<file path="config.mk">
export PLATFORM = ihp-sg13g2
export DESIGN_NAME = ace_req_sequencer
export DESIGN_NICKNAME = d
export VERILOG_FILES = /design/src/rtl/ace_pkg.sv /design/src/rtl/ace_req_fifo.sv /design/src/rtl/ace_req_sequencer.sv
export SDC_FILE = /design/constraint.sdc
export NUM_CORES = 1
export LEC_CHECK = 0
export BUFFER_PORTS_ARGS = -buffer_cell sg13g2_buf_2
export CAP_MARGIN = 40
export CORE_ASPECT_RATIO = 1.1
export CORE_MARGIN = 24
export CORE_UTILIZATION = 53
export CTS_CLUSTER_SIZE = 5
export DETAILED_ROUTE_END_ITERATION = 7
export PLACE_DENSITY = 0.8
export REMOVE_ABC_BUFFERS = 1
export SKIP_LAST_GASP = 1
export SLEW_MARGIN = 20
export SYNTH_ARGS = -nofsm -noshare
export SYNTH_HDL_FRONTEND = slang
export SYNTH_SLANG_ARGS = --single-unit
</file>
<file path="constraint.sdc">
create_clock -name clk -period 1.82 [get_ports clk]
set_clock_uncertainty 0.1 [all_clocks]
set_input_delay 0.091 -clock clk [delete_from_list [all_inputs] [get_ports clk]]
set_output_delay 0.091 -clock clk [all_outputs]
set_load 0.005 [all_outputs]
</file>
<file path="src/rtl/ace_pkg.sv">
// rtl/ace_pkg.sv - shared types for the ACE request sequencer
// Holds the request type encoding, sequencer state encoding and the packed
// FIFO entry layout {rtype, addr, wdata}. Entry fields are sized to the
// widest supported address/data; narrower instances zero-extend into them.
package ace_pkg;

    localparam int ACE_ADDR_W = 32;
    localparam int ACE_DATA_W = 32;

    typedef enum logic [1:0] {
        REQ_READ    = 2'b00,
        REQ_WRITE   = 2'b01,
        REQ_INVALID = 2'b10,
        REQ_ILLEGAL = 2'b11
    } ace_req_e;

    typedef enum logic [1:0] {
        IDLE  = 2'b00,
        ISSUE = 2'b01,
        WAIT  = 2'b10
    } seq_state_e;

    typedef struct packed {
        ace_req_e                rtype;
        logic [ACE_ADDR_W-1:0]   addr;
        logic [ACE_DATA_W-1:0]   wdata;
    } ace_req_t;

endpackage

</file>
<file path="src/rtl/ace_req_fifo.sv">
// rtl/ace_req_fifo.sv - synchronous request FIFO with combinational head
// Ports: clk, rst (async, active-high); push/din write an entry when not
// full; pop retires the head when not empty; head shows the oldest entry;
// full/empty/count report occupancy. A pop does not free space for a push
// in the same cycle when full, so full/empty come from the registered count.
module ace_req_fifo #(
    parameter int DEPTH = 4,
    parameter int W     = 66
) (
    input  logic                   clk,
    input  logic                   rst,
    input  logic                   push,
    input  logic                   pop,
    input  logic [W-1:0]           din,
    output logic [W-1:0]           head,
    output logic                   full,
    output logic                   empty,
    output logic [$clog2(DEPTH):0] count
);

    localparam int AW = $clog2(DEPTH);
    localparam int CW = AW + 1;

    logic [W-1:0]  mem [DEPTH];
    logic [AW-1:0] wr_ptr;
    logic [AW-1:0] rd_ptr;
    logic          do_push;
    logic          do_pop;

    assign full    = (count == CW'(DEPTH));
    assign empty   = (count == '0);
    assign do_push = push && !full;
    assign do_pop  = pop && !empty;
    assign head    = mem[rd_ptr];

    always_ff @(posedge clk or posedge rst) begin
        if (rst) begin
            wr_ptr <= '0;
            rd_ptr <= '0;
            count  <= '0;
        end else begin
            if (do_push) wr_ptr <= wr_ptr + AW'(1);
            if (do_pop)  rd_ptr <= rd_ptr + AW'(1);
            case ({do_push, do_pop})
                2'b10:   count <= count + CW'(1);
                2'b01:   count <= count - CW'(1);
                default: count <= count;
            endcase
        end
    end

    // Storage needs no reset: nothing is read until it has been written.
    always_ff @(posedge clk) begin
        if (do_push) mem[wr_ptr] <= din;
    end

endmodule

</file>
<file path="src/rtl/ace_req_sequencer.sv">
// rtl/ace_req_sequencer.sv - buffers cache requests and issues them to ace_controller
// Ports: clk, rst (async, active-high).
//   Upstream: req_valid/req_ready/req_type/req_addr/req_wdata push requests;
//   done_valid/done_type/done_err report each completion (err = timed out);
//   illegal_err is sticky for accepted type-11 requests; busy, pending.
//   Controller: read_req/write_req/invalid_req one-cycle issue pulses with
//   issue_addr/issue_wdata held until the next issue; ace_ready completes;
//   ac_enable (snoop active) holds off new issue only.
module ace_req_sequencer
    import ace_pkg::*;
#(
    parameter int DEPTH   = 4,
    parameter int ADDR_W  = 32,
    parameter int DATA_W  = 32,
    parameter int TIMEOUT = 1024
) (
    input  logic                   clk,
    input  logic                   rst,
    input  logic                   req_valid,
    output logic                   req_ready,
    input  logic [1:0]             req_type,
    input  logic [ADDR_W-1:0]      req_addr,
    input  logic [DATA_W-1:0]      req_wdata,
    output logic                   read_req,
    output logic                   write_req,
    output logic                   invalid_req,
    output logic [ADDR_W-1:0]      issue_addr,
    output logic [DATA_W-1:0]      issue_wdata,
    input  logic                   ace_ready,
    input  logic                   ac_enable,
    output logic                   done_valid,
    output logic [1:0]             done_type,
    output logic                   done_err,
    output logic                   busy,
    output logic                   illegal_err,
    output logic [$clog2(DEPTH):0] pending
);

    localparam int TW = $clog2(TIMEOUT);
    localparam logic [TW-1:0] TMO_LAST = TW'(TIMEOUT - 1);

    seq_state_e state;
    seq_state_e state_nxt;
    ace_req_t   push_entry;
    ace_req_t   head_entry;
    ace_req_e   issue_type;
    logic       fifo_full;
    logic       fifo_empty;
    logic       accept;
    logic       push_en;
    logic       pop_en;
    logic       latch_en;
    logic       done_set;
    logic       done_err_set;
    logic [TW-1:0] tmo_cnt;

    assign req_ready = !fifo_full;
    assign accept    = req_valid && req_ready;
    // Illegal requests are consumed at the interface and never queued.
    assign push_en   = accept && (req_type != REQ_ILLEGAL);
    assign busy      = (state != IDLE) || !fifo_empty;

    assign push_entry.rtype = ace_req_e'(req_type);
    assign push_entry.addr  = ACE_ADDR_W'(req_addr);
    assign push_entry.wdata = ACE_DATA_W'(req_wdata);

    ace_req_fifo #(
        .DEPTH (DEPTH),
        .W     ($bits(ace_req_t))
    ) u_fifo (
        .clk   (clk),
        .rst   (rst),
        .push  (push_en),
        .pop   (pop_en),
        .din   (push_entry),
        .head  (head_entry),
        .full  (fifo_full),
        .empty (fifo_empty),
        .count (pending)
    );

    always_ff @(posedge clk or posedge rst) begin
        if (rst) state <= IDLE;
        else     state <= state_nxt;
    end

    // Pulses decode from registered state and type, so reset drops them at once.
    always_comb begin
        state_nxt    = state;
        read_req     = 1'b0;
        write_req    = 1'b0;
        invalid_req  = 1'b0;
        latch_en     = 1'b0;
        pop_en       = 1'b0;
        done_set     = 1'b0;
        done_err_set = 1'b0;
        case (state)
            IDLE: begin
                if (!fifo_empty && !ac_enable) begin
                    latch_en  = 1'b1;
                    state_nxt = ISSUE;
                end
            end
            ISSUE: begin
                read_req    = (issue_type == REQ_READ);
                write_req   = (issue_type == REQ_WRITE);
                invalid_req = (issue_type == REQ_INVALID);
                state_nxt   = WAIT;
            end
            WAIT: begin
                // Head stays queued until the transaction resolves either way.
                if (ace_ready) begin
                    pop_en    = 1'b1;
                    done_set  = 1'b1;
                    state_nxt = IDLE;
                end else if (tmo_cnt == TMO_LAST) begin
                    pop_en       = 1'b1;
                    done_set     = 1'b1;
                    done_err_set = 1'b1;
                    state_nxt    = IDLE;
                end
            end
            default: state_nxt = IDLE;
        endcase
    end

    always_ff @(posedge clk or posedge rst) begin
        if (rst) begin
            issue_type  <= REQ_READ;
            issue_addr  <= '0;
            issue_wdata <= '0;
        end else if (latch_en) begin
            issue_type  <= head_entry.rtype;
            issue_addr  <= head_entry.addr[ADDR_W-1:0];
            issue_wdata <= head_entry.wdata[DATA_W-1:0];
        end
    end

    // Cleared during ISSUE so it reads zero in the first WAIT cycle.
    always_ff @(posedge clk or posedge rst) begin
        if (rst) begin
            tmo_cnt <= '0;
        end else if (state == ISSUE) begin
            tmo_cnt <= '0;
        end else if ((state == WAIT) && (tmo_cnt != TMO_LAST)) begin
            tmo_cnt <= tmo_cnt + TW'(1);
        end
    end

    always_ff @(posedge clk or posedge rst) begin
        if (rst) begin
            done_valid <= 1'b0;
            done_err   <= 1'b0;
            done_type  <= 2'b00;
        end else begin
            done_valid <= done_set;
            done_err   <= done_err_set;
            if (done_set) done_type <= issue_type;
        end
    end

    always_ff @(posedge clk or posedge rst) begin
        if (rst) begin
            illegal_err <= 1'b0;
        end else if (accept && (req_type == REQ_ILLEGAL)) begin
            illegal_err <= 1'b1;
        end
    end

endmodule

</file>
==> qor.csv, run 1 <==
metric;value;unit
CP Class;flop to flop;
CTS clk-pin slew, worst paths;0.02;ns
Final ANT Viol Nets;0;
post-placement cell area;31100;um^2
startpoint types;flop;
Root Buffer;buf_8;
hold crit path type;primary input to flop;
Metal3 wire len;21200;um
CP endpoint kind;flop;
commonest non-fill, non-tap cell in the layout;dfrbpq_1;
worst-margin pin slew;0.447;ns
largest fanout on the critical path;7;
leakage;1330;nW
grt ovf;0;
Slew headroom;82.2;%
GRT Util Overall;8.20;%
crit path time final;1.70;ns
Critical R2R Capture;u_fifo.mem[0][15];
Layout fillers;2020;
Power Dens Cells;970;nW/um^2
Pre-Repair DR Iteration Count;4;
hpwl dp;34600;um
Hold Vio Cnt, Final;0;
Worst Reg-to-Reg Cells;8;
TritonCTS Buffers;88;
synth unique cells;32;
H-tree depth;4;
max_cap viols;0;
max layer used;Metal4;
die width;267;um
DRC Markers;0;
Antenna diodes;0;
Tapcells;0;
largest net degree at the start of global routing;17;
starting density of the core;53.7;%
Non-Filler Instances;1541;
CTS max path bufs;3;
vias per inst;5.80;
sequential share of the synthesized area;62.1;%
share of cells above drive strength 1;19.0;%
first-pass GRT wire length;74600;um
pins over their fanout limit;1;
wire per inst;31.5;um
P&R area growth vs syn;31.2;%
Fmax;0.589;GHz
top cells by area, synth;dfrbpq_1 (62%), mux2_1 (21%), mux4_1 (9.0%), buf_8 (1.0%), buf_16 (0.81%);
syn_area_per_cell;30.1;um^2
Worst VDD drop;7.84;mV
Placer Congestion;0.512;
RSZ-0062 raised after global routing;no;
DP Cell Count;1374;
most frequent cells in the layout;dfrbpq_1 (354), mux2_1 (330), tiehi (264);
site row count;63;
vias in the first global route;10000;
r2r startpoint;u_fifo.count[1];
failing checks;fanout limit;
synthesis-stage register bit count;354;
io pins;148;
status;complete, but fails checks;
1st-iter DRT viols;291;
Hold WS;0.0624;ns
Ys Warns;1;
Core Footprint;52000;um^2
WL Metal4;466;um
clk sinks;354;
die area;77000;um^2
mapped cell area;27900;um^2
post-route total power;35.5;mW
Post-CTS Setup Bufs;0;
DRT Wirelength;48600;um
synthesized instance count;928;
Hold Path Sink;issue_wdata[27];
worst hold stages;4;
final setup vio count;0;
Data arrival, critical path;1.87;ns
Die H;289;um
CTS tree;done;
Worst-Skew Late Latency;0.40;ns
period utilization;93.3;%
cell accounting for the most synthesized area;dfrbpq_1;
Design Area, Final;36600;um^2
Yosys top cell area share;62.1;%
antenna violations before repair;0;
count of final max-slew check failures;0;
Via Count;8938;
Metal2 Wirelength;26900;um
Hold Crit Start;ac_enable;
Final nets;1604;
setup slack, reg-to-reg;0.12;ns
Required @ worst endpoint;1.99;ns
Port Buffers;147;
## how the worst max path moves through the flow
| stage | from | end | slack [ns] | cells past startpoint |
|---|---|---|---|---|
| floorplan | u_fifo.count[0] | u_fifo.mem[3][0] | -1.72 | 4 |
| global placement | u_fifo.count[1] | u_fifo.mem[0][51] | 0.22 | 8 |
| detailed placement | u_fifo.count[1] | u_fifo.mem[0][51] | 0.15 | 8 |
| CTS | u_fifo.count[1] | u_fifo.mem[0][10] | 0.1 | 8 |
| global route | u_fifo.count[1] | u_fifo.mem[2][21] | 0.02 | 8 |
| finish | u_fifo.count[1] | u_fifo.mem[0][15] | 0.12 | 8 |
## state kept, by name, summed over array words and instances, names as in the netlist
register       cells
issue_type         2
issue_addr        32
done_err           1
u_fifo.wr_ptr      2
tmo_cnt           10
u_fifo.rd_ptr      2
state              2
illegal_err        1
u_fifo.mem       264
u_fifo.count       3
issue_wdata       32
done_type          2
done_valid         1
## cell type report
type / count / area [um^2] / share of cell area, %
clock buffer: 97 / 4380 / 12.0
timing repair buffer: 322 / 3440 / 9.39
sequential: 354 / 17300 / 47.4
multi-input combinational: 492 / 9470 / 25.9
tie: 264 / 1920 / 5.23
clock inverter: 1 / 5.44 / 0.0149
inverter: 11 / 59.9 / 0.164
## timing repair
item	in CTS	in global routing
setup endpoints to repair	0	5
hold buffers	69	0
hold endpoints to repair	275	0
gates resized for setup	0	1
## critical path, stage by stage (launching register included)
cell and delay [ns]:
dfrbpq_1 0.25, nor2_2 0.07, a221oi_1 0.15, buf_1 0.19, nor2b_2 0.16, nand2b_1 0.10
buf_1 0.17, buf_1 0.21, mux2_1 0.18
## Yosys cell counts (all sizes together)
cell type,instances
a21oi,7
nor3,6
mux2,330
xnor2,5
a22oi,2
nand2b,6
or4,1
and4,2
and3,5
xor2,4
or2,2
nand4,5
tiehi,1
dfrbpq,354
nor2b,2
and2,6
nand3,5
inv,11
nand2,16
buf,70
a221oi,4
nand3b,1
o21ai,9
mux4,66
nor4,1
nor2,7
## stage by stage
stage,setup slack (ns),util (%),TNS [ns]
2_1_floorplan,-1.72,-,-321.84
3_3_place_gp,0.219,59.8,0
3_5_place_dp,0.149,59.8,0
4_1_cts,0.0985,70.4,0
5_1_grt,0.0154,70.4,0
6_report,0.123,70.4,0
## report_power, final
part	total (mW)	switching, mW	internal [mW]
combinational	7.76	2.73	5.03
clock	10.5	2.88	7.67
sequential	17.2	1.38	15.8
## logic make-up after synthesis
family / count (synthesis) / share of synthesized area [%]
and+or+nand+nor: 65 / 2.20
muxes: 396 / 30.5
xor gates and xnor gates: 9 / 0.468
buffers and inverters: 81 / 3.91
other: 1 / 0.0260
DFF: 354 / 62.1
AOI/OAI and AO/OA: 22 / 0.806
## per-layer routing
layer   GRT usage, %  vias up
Metal5             0        -
Metal4        0.0276        0
Metal3          13.1       77
Metal1             -     4734
Metal2          20.4     4127
Power figures use the tool's default switching activity.
==> run 2, diff against run 1 <==
--- a/config.mk
+++ b/config.mk
@@ -9,3 +9,2 @@
 export CAP_MARGIN = 40
-export CORE_ASPECT_RATIO = 1.1
 export CORE_MARGIN = 24
--- a/constraint.sdc
+++ b/constraint.sdc
@@ -4,2 +4,2 @@
 set_output_delay 0.091 -clock clk [all_outputs]
-set_load 0.005 [all_outputs]
+set_load 0.01 [all_outputs]
==> run 2 against run 1 <==
- the flow still finishes with violations (fanout limit)
- hold slack better by 0.065 ns
- utilization up 0.085 points
- combinational power up 1%
- flip-flop and latch count unchanged
- sequential share of layout area down 0.082 points
- die area about the same
- critical path depth down 1
- global-route usage up 0.32 points
- register-to-register slack better by 0.06 ns
- via count down 0.59%
- fmax up 3.5%
- highest routed layer unchanged
==> qor.csv, run 2 (synthesis results as in run 1) <==
metric;value;unit;change
TritonCTS Buffers;88;;unchanged
worst-margin pin slew;0.352;ns;-0.0951 ns
Slew headroom;86.0;%;+3.8 points
vias in the first global route;10200;;+1.9%
Largest register FFs;264;;unchanged
starting density of the core;53.6;%;about the same
P_int;28.5;mW;about the same
CP max-delay cell;a221oi_1;;
Hold Path Sink;done_err;;
CP Cell Sequence;nor2_2 > a221oi_1 > nor2b_2 > nand2_2 > buf_4 > buf_1 > mux2_1;;
switching portion of total power;20.1;%;+0.46 points
Final ANT Viol Nets;0;;unchanged
GRT Util Overall;8.51;%;+0.32 points
r2r startpoint;u_fifo.count[1];;
Die H;277;um;-3.9%
Hold Crit Start;ace_ready;;
share of cells above drive strength 1;19.0;%;-0.061 points
startpoint types;flop;;
DRT Wirelength;49500;um;+2.0%
largest net degree at the start of global routing;17;;unchanged
Most flops, register;u_fifo.mem;;
CTS tree;done;;
Required @ worst endpoint;1.99;ns;about the same
Power Dens Cells;974;nW/um^2;+0.47%
Final nets;1609;;+0.31%
Psw;7.20;mW;+3.0%
failing checks;fanout limit;;
largest fanout on the critical path;8;;+1
leakage;1330;nW;+0.47%
Via Count;8885;;-0.59%
P&R area growth vs syn;31.4;%;
Post-CTS Setup Bufs;0;;unchanged
CTS clk-pin slew, worst paths;0.02;ns;about the same
period utilization;90.1;%;-3.2 points
Root Buffer;buf_8;;
RSZ-0062 raised after global routing;no;;
Fmax;0.610;GHz;+3.5%
io pins;148;;unchanged
Tapcells;0;;unchanged
max_cap viols;0;;unchanged
Hold Vio Cnt, Final;0;;unchanged
CP endpoint kind;flop;;
Largest regs;u_fifo.mem (264), issue_addr (32), issue_wdata (32);;
vias per inst;5.75;;-0.91%
worst hold stages;3;;-1
grt ovf;0;;unchanged
CTS max path bufs;3;;unchanged
commonest non-fill, non-tap cell in the layout;dfrbpq_1;;
Worst VDD drop;14.3;mV;+82%
hpwl dp;34700;um;+0.29%
Hold WS;0.127;ns;+0.0649 ns
Data arrival, critical path;1.81;ns;-0.06 ns
Critical R2R Capture;u_fifo.mem[2][40];;
setup slack, reg-to-reg;0.18;ns;+0.06 ns
H-tree depth;4;;unchanged
power share of the sequential group;48.4;%;about the same
most frequent cells in the layout;dfrbpq_1 (354), mux2_1 (330), tiehi (264);;
post-route total power;35.7;mW;+0.65%
pins over their fanout limit;1;;unchanged
Comb power frac;22.0;%;about the same
Placer Congestion;0.525;;+2.6%
1st-iter DRT viols;304;;+4.5%
Layout fillers;1969;;-2.5%
DRC Markers;0;;unchanged
clock power share;29.6;%;about the same
Pre-Repair DR Iteration Count;4;;unchanged
clk sinks;354;;unchanged
slowest stage delay, CP;0.31;ns;+0.06 ns
status;complete, but fails checks;;
die area;77000;um^2;about the same
count of final max-slew check failures;0;;unchanged
Core Footprint;52000;um^2;about the same
post-layout util;70.5;%;+0.085 points
hold crit path type;primary input to flop;;
die width;277;um;+4.0%
Worst Reg-to-Reg Cells;7;;-1
first-pass GRT wire length;76200;um;+2.2%
crit path time final;1.64;ns;-0.0579 ns
Port Buffers;147;;unchanged
CP Class;flop to flop;;
Worst-Skew Late Latency;0.40;ns;about the same
site row count;60;;-4.8%
Fin Setup TNS;0;ns;unchanged
Antenna diodes;0;;unchanged
antenna violations before repair;0;;unchanged
final setup vio count;0;;unchanged
wire per inst;32.0;um;+1.6%
run 2: cell count changes in the layout (fill, tap and decap cells not counted):
cell           previous run  this run
dlygate4sd3_1            69        71
buf_1                    62        65
buf_4                    13        12
buf_8                     5         6
run 2: power by group through the flow:
stage	clock [mW]	sequential (mW)	combinational [mW]
6_report	10.6	17.3	7.87
5_1_grt	11.0	17.6	8.46
4_1_cts	10.6	17.3	7.91
2_1_floorplan	0	17.3	6.14
3_5_place_dp	0	17.3	7.74
3_3_place_gp	0	17.2	7.58
run 2: through the flow:
step | cell area (um^2) | setup WS (ns) | cells
after floorplan | 28800 | -1.74 | 1121
after global placement | 31100 | 0.217 | 1377
after detailed placement | 31100 | 0.185 | 1377
after CTS | 36700 | 0.149 | 1546
after global routing | 36700 | 0.0304 | 1546
final | 36700 | 0.180 | 1546
run 2: repair_timing:
action / in CTS / in global routing
endpoints found under the hold margin: 276 / 0
resized for setup: 0 / 0
hold buffers: 71 / 0
run 2: critical path: cells and delay by family (launching register included):
family          cells  cell delay (ns)
simple gates        3             0.41
compound gates      1             0.31
mux                 1             0.16
buf+inv             2             0.29
flops               1             0.24
run 2: layout make-up:
class	count	area, um^2	share of cell area [%]
Clock inverter	1	5.44	0.0148
Multi-Input combinational cell	492	9470	25.8
Clock buffer	97	4380	11.9
Timing Repair Buffer	327	3500	9.55
Tie cell	264	1920	5.22
Sequential cell	354	17300	47.3
Inverter	11	59.9	0.163
run 2: worst max path at each step:
stage / start / end / slack, ns / depth (start not counted)
2_1_floorplan: u_fifo.count[0] / u_fifo.mem[3][0] / -1.74 / 4
3_5_place_dp: u_fifo.count[1] / u_fifo.mem[0][49] / 0.19 / 7
4_1_cts: u_fifo.count[1] / u_fifo.mem[0][56] / 0.15 / 7
3_3_place_gp: u_fifo.count[1] / u_fifo.mem[0][51] / 0.22 / 7
6_report: u_fifo.count[1] / u_fifo.mem[2][40] / 0.18 / 7
5_1_grt: u_fifo.count[1] / u_fifo.mem[0][56] / 0.03 / 7
run 2: per-layer routing:
metal	track usage [%]	wire length, um	vias up
Metal1	-	-	4743
Metal2	21.1	27500	4096
Metal3	13.7	21800	46
Metal4	0	202	0
Metal5	0	0	-
==> run 3, diff against run 2 <==
REMOVE_ABC_BUFFERS = not set   (was 1)
==> run 3 against run 2 <==
- the run still ends with fanout limit unresolved
- flip-flop and latch count did not move
- via count rose by 3.3%
- combinational power rose by 1%
- final cell count rose by 0.65%
- register-to-register slack got worse by 0.07 ns
- clock power barely moved
- utilization rose by 0.056 points
- critical path depth rose by 1
==> qor.csv, run 3 (synthesis results as in run 1) <==
metric;value;unit;change
hold crit path type;primary input to flop;;
wire per inst;33.2;um;+3.5%
count of final max-slew check failures;0;;unchanged
Multi-input gate area;9470;um^2;unchanged
max_cap viols;0;;unchanged
largest fanout on the critical path;8;;unchanged
CTS tree;done;;
hpwl dp;35900;um;+3.5%
Die H;277;um;unchanged
final setup vio count;0;;unchanged
Hold Path Sink;issue_addr[21];;
crit path time final;1.71;ns;+0.0739 ns
Tapcells;0;;unchanged
period utilization;94.1;%;+4.1 points
Placer Congestion;0.522;;-0.63%
io pins;148;;unchanged
status;complete, but fails checks;;
Metal2 Wirelength;29100;um;+5.8%
register area;17300;um^2;unchanged
grt ovf;0;;unchanged
Hold Crit Start;ac_enable;;
first-pass GRT wire length;78000;um;+2.3%
Fmax;0.584;GHz;-4.3%
worst-margin pin slew;0.346;ns;-0.00573 ns
die width;277;um;unchanged
post-layout util;70.5;%;about the same
Power Dens Cells;977;nW/um^2;+0.26%
# resized after CTS;0;;unchanged
die area;77000;um^2;unchanged
Worst-Skew Late Latency;0.40;ns;about the same
Required @ worst endpoint;1.99;ns;about the same
Metal3 wire len;21700;um;-0.73%
clk sinks;354;;unchanged
Antenna diodes;0;;unchanged
CP endpoint kind;flop;;
Worst Reg-to-Reg Cells;8;;+1
GRT Util Overall;8.77;%;+0.25 points
r2r startpoint;u_fifo.count[1];;
commonest non-fill, non-tap cell in the layout;dfrbpq_1;;
Layout fillers;1943;;-1.3%
Fin Setup TNS;0;ns;unchanged
most frequent cells in the layout;dfrbpq_1 (354), mux2_1 (330), tiehi (264);;
Core Footprint;52000;um^2;unchanged
Final ANT Viol Nets;0;;unchanged
Via Count;9182;;+3.3%
Port Buffers;147;;unchanged
Largest register FFs;264;;unchanged
P&R area growth vs syn;31.5;%;about the same
Worst VDD drop;8.77;mV;-38%
worst hold stages;4;;+1
startpoint types;flop;;
largest net degree at the start of global routing;17;;unchanged
DRT Wirelength;51600;um;+4.2%
Data arrival, critical path;1.89;ns;+0.08 ns
site row count;60;;unchanged
RSZ-0062 raised after global routing;no;;
DRC Markers;0;;unchanged
crit path from;u_fifo.count[1];;
Critical R2R Capture;u_fifo.mem[2][58];;
H-tree depth;4;;unchanged
pins over their fanout limit;1;;unchanged
vias in the first global route;10200;;-0.52%
TritonCTS Buffers;88;;unchanged
post-placement cell area;31200;um^2;+0.15%
Slew headroom;86.2;%;+0.23 points
vias per inst;5.90;;+2.7%
CTS max path bufs;3;;unchanged
Pre-Repair DR Iteration Count;4;;unchanged
1st-iter DRT viols;395;;+30%
Post-CTS Setup Bufs;0;;unchanged
failing checks;fanout limit;;
Root Buffer;buf_8;;
WL Metal4;832;um;+310%
Final nets;1619;;+0.62%
share of cells above drive strength 1;18.1;%;-0.89 points
CTS clk-pin slew, worst paths;0.02;ns;about the same
Largest regs;u_fifo.mem (264), issue_addr (32), issue_wdata (32);;
starting density of the core;53.6;%;unchanged
Design Area, Final;36700;um^2;about the same
antenna violations before repair;0;;unchanged
setup slack, reg-to-reg;0.11;ns;-0.07 ns
Most flops, register;u_fifo.mem;;
CP Class;flop to flop;;
leakage;1340;nW;+0.34%
Hold Vio Cnt, Final;0;;unchanged
[run 3: cell types whose count changed in the layout (fill, tap and decap cells not counted)]
cell | previous run | this run
inv_1 | 12 | 11
buf_8 | 6 | 7
buf_2 | 174 | 165
dlygate4sd3_1 | 71 | 70
buf_4 | 12 | 7
buf_1 | 65 | 89
inv_2 | 0 | 1
[run 3: worst max path at each step]
stage	to	slack [ns]	cells past startpoint
floorplan	u_fifo.mem[0][25]	0.44	10
global placement	u_fifo.mem[3][7]	0.24	7
detailed placement	u_fifo.mem[2][58]	0.14	8
CTS	u_fifo.mem[2][58]	0.09	8
global route	u_fifo.mem[3][4]	0.003	7
finish	u_fifo.mem[2][58]	0.11	8
[run 3: timing repair]
item                                    in CTS  in global routing
endpoints found under the setup margin       0                  0
hold buffers                                70                  0
hold endpoints to repair                   270                  0
[run 3: layout make-up]
class	count	area share, %
clock inverter	1	0.0148
multi-input combinational	492	25.8
inverter	11	0.168
sequential	354	47.2
timing repair buffer	337	9.61
clock buffer	97	11.9
tie	264	5.22
[run 3: routing by layer]
metal / global-route usage (%) / share of wire, %
Metal2: 22.6 / 56
Metal3: 13.2 / 42
Metal4: 0.162 / 1.6
Metal5: 0 / 0
[run 3: critical path: stages, from the launching register on]
cell	delay (ns)
dfrbpq_1	0.26
nor2_2	0.10
a221oi_1	0.19
buf_1	0.17
nor2b_2	0.15
nand2_2	0.17
buf_8	0.15
buf_2	0.14
mux2_1	0.16
[run 3: where the power goes]
part	total, mW	switching [mW]	internal [mW]
registers	17.3	1.48	15.8
logic	7.97	2.91	5.06
clock network	10.6	2.92	7.67
total	35.9	7.30	28.6
[run 3: stage by stage]
step | total power, mW | hold WS (ns) | setup WS [ns] | cells
2_1_floorplan | 22.9 | 0.0469 | 0.437 | 1191
3_3_place_gp | 24.8 | 0.141 | 0.244 | 1387
3_5_place_dp | 25.1 | 0.144 | 0.139 | 1388
4_1_cts | 36.0 | 0.0438 | 0.0921 | 1556
5_1_grt | 37.2 | 0.0282 | 0.00281 | 1556
6_report | 35.9 | 0.0772 | 0.106 | 1556
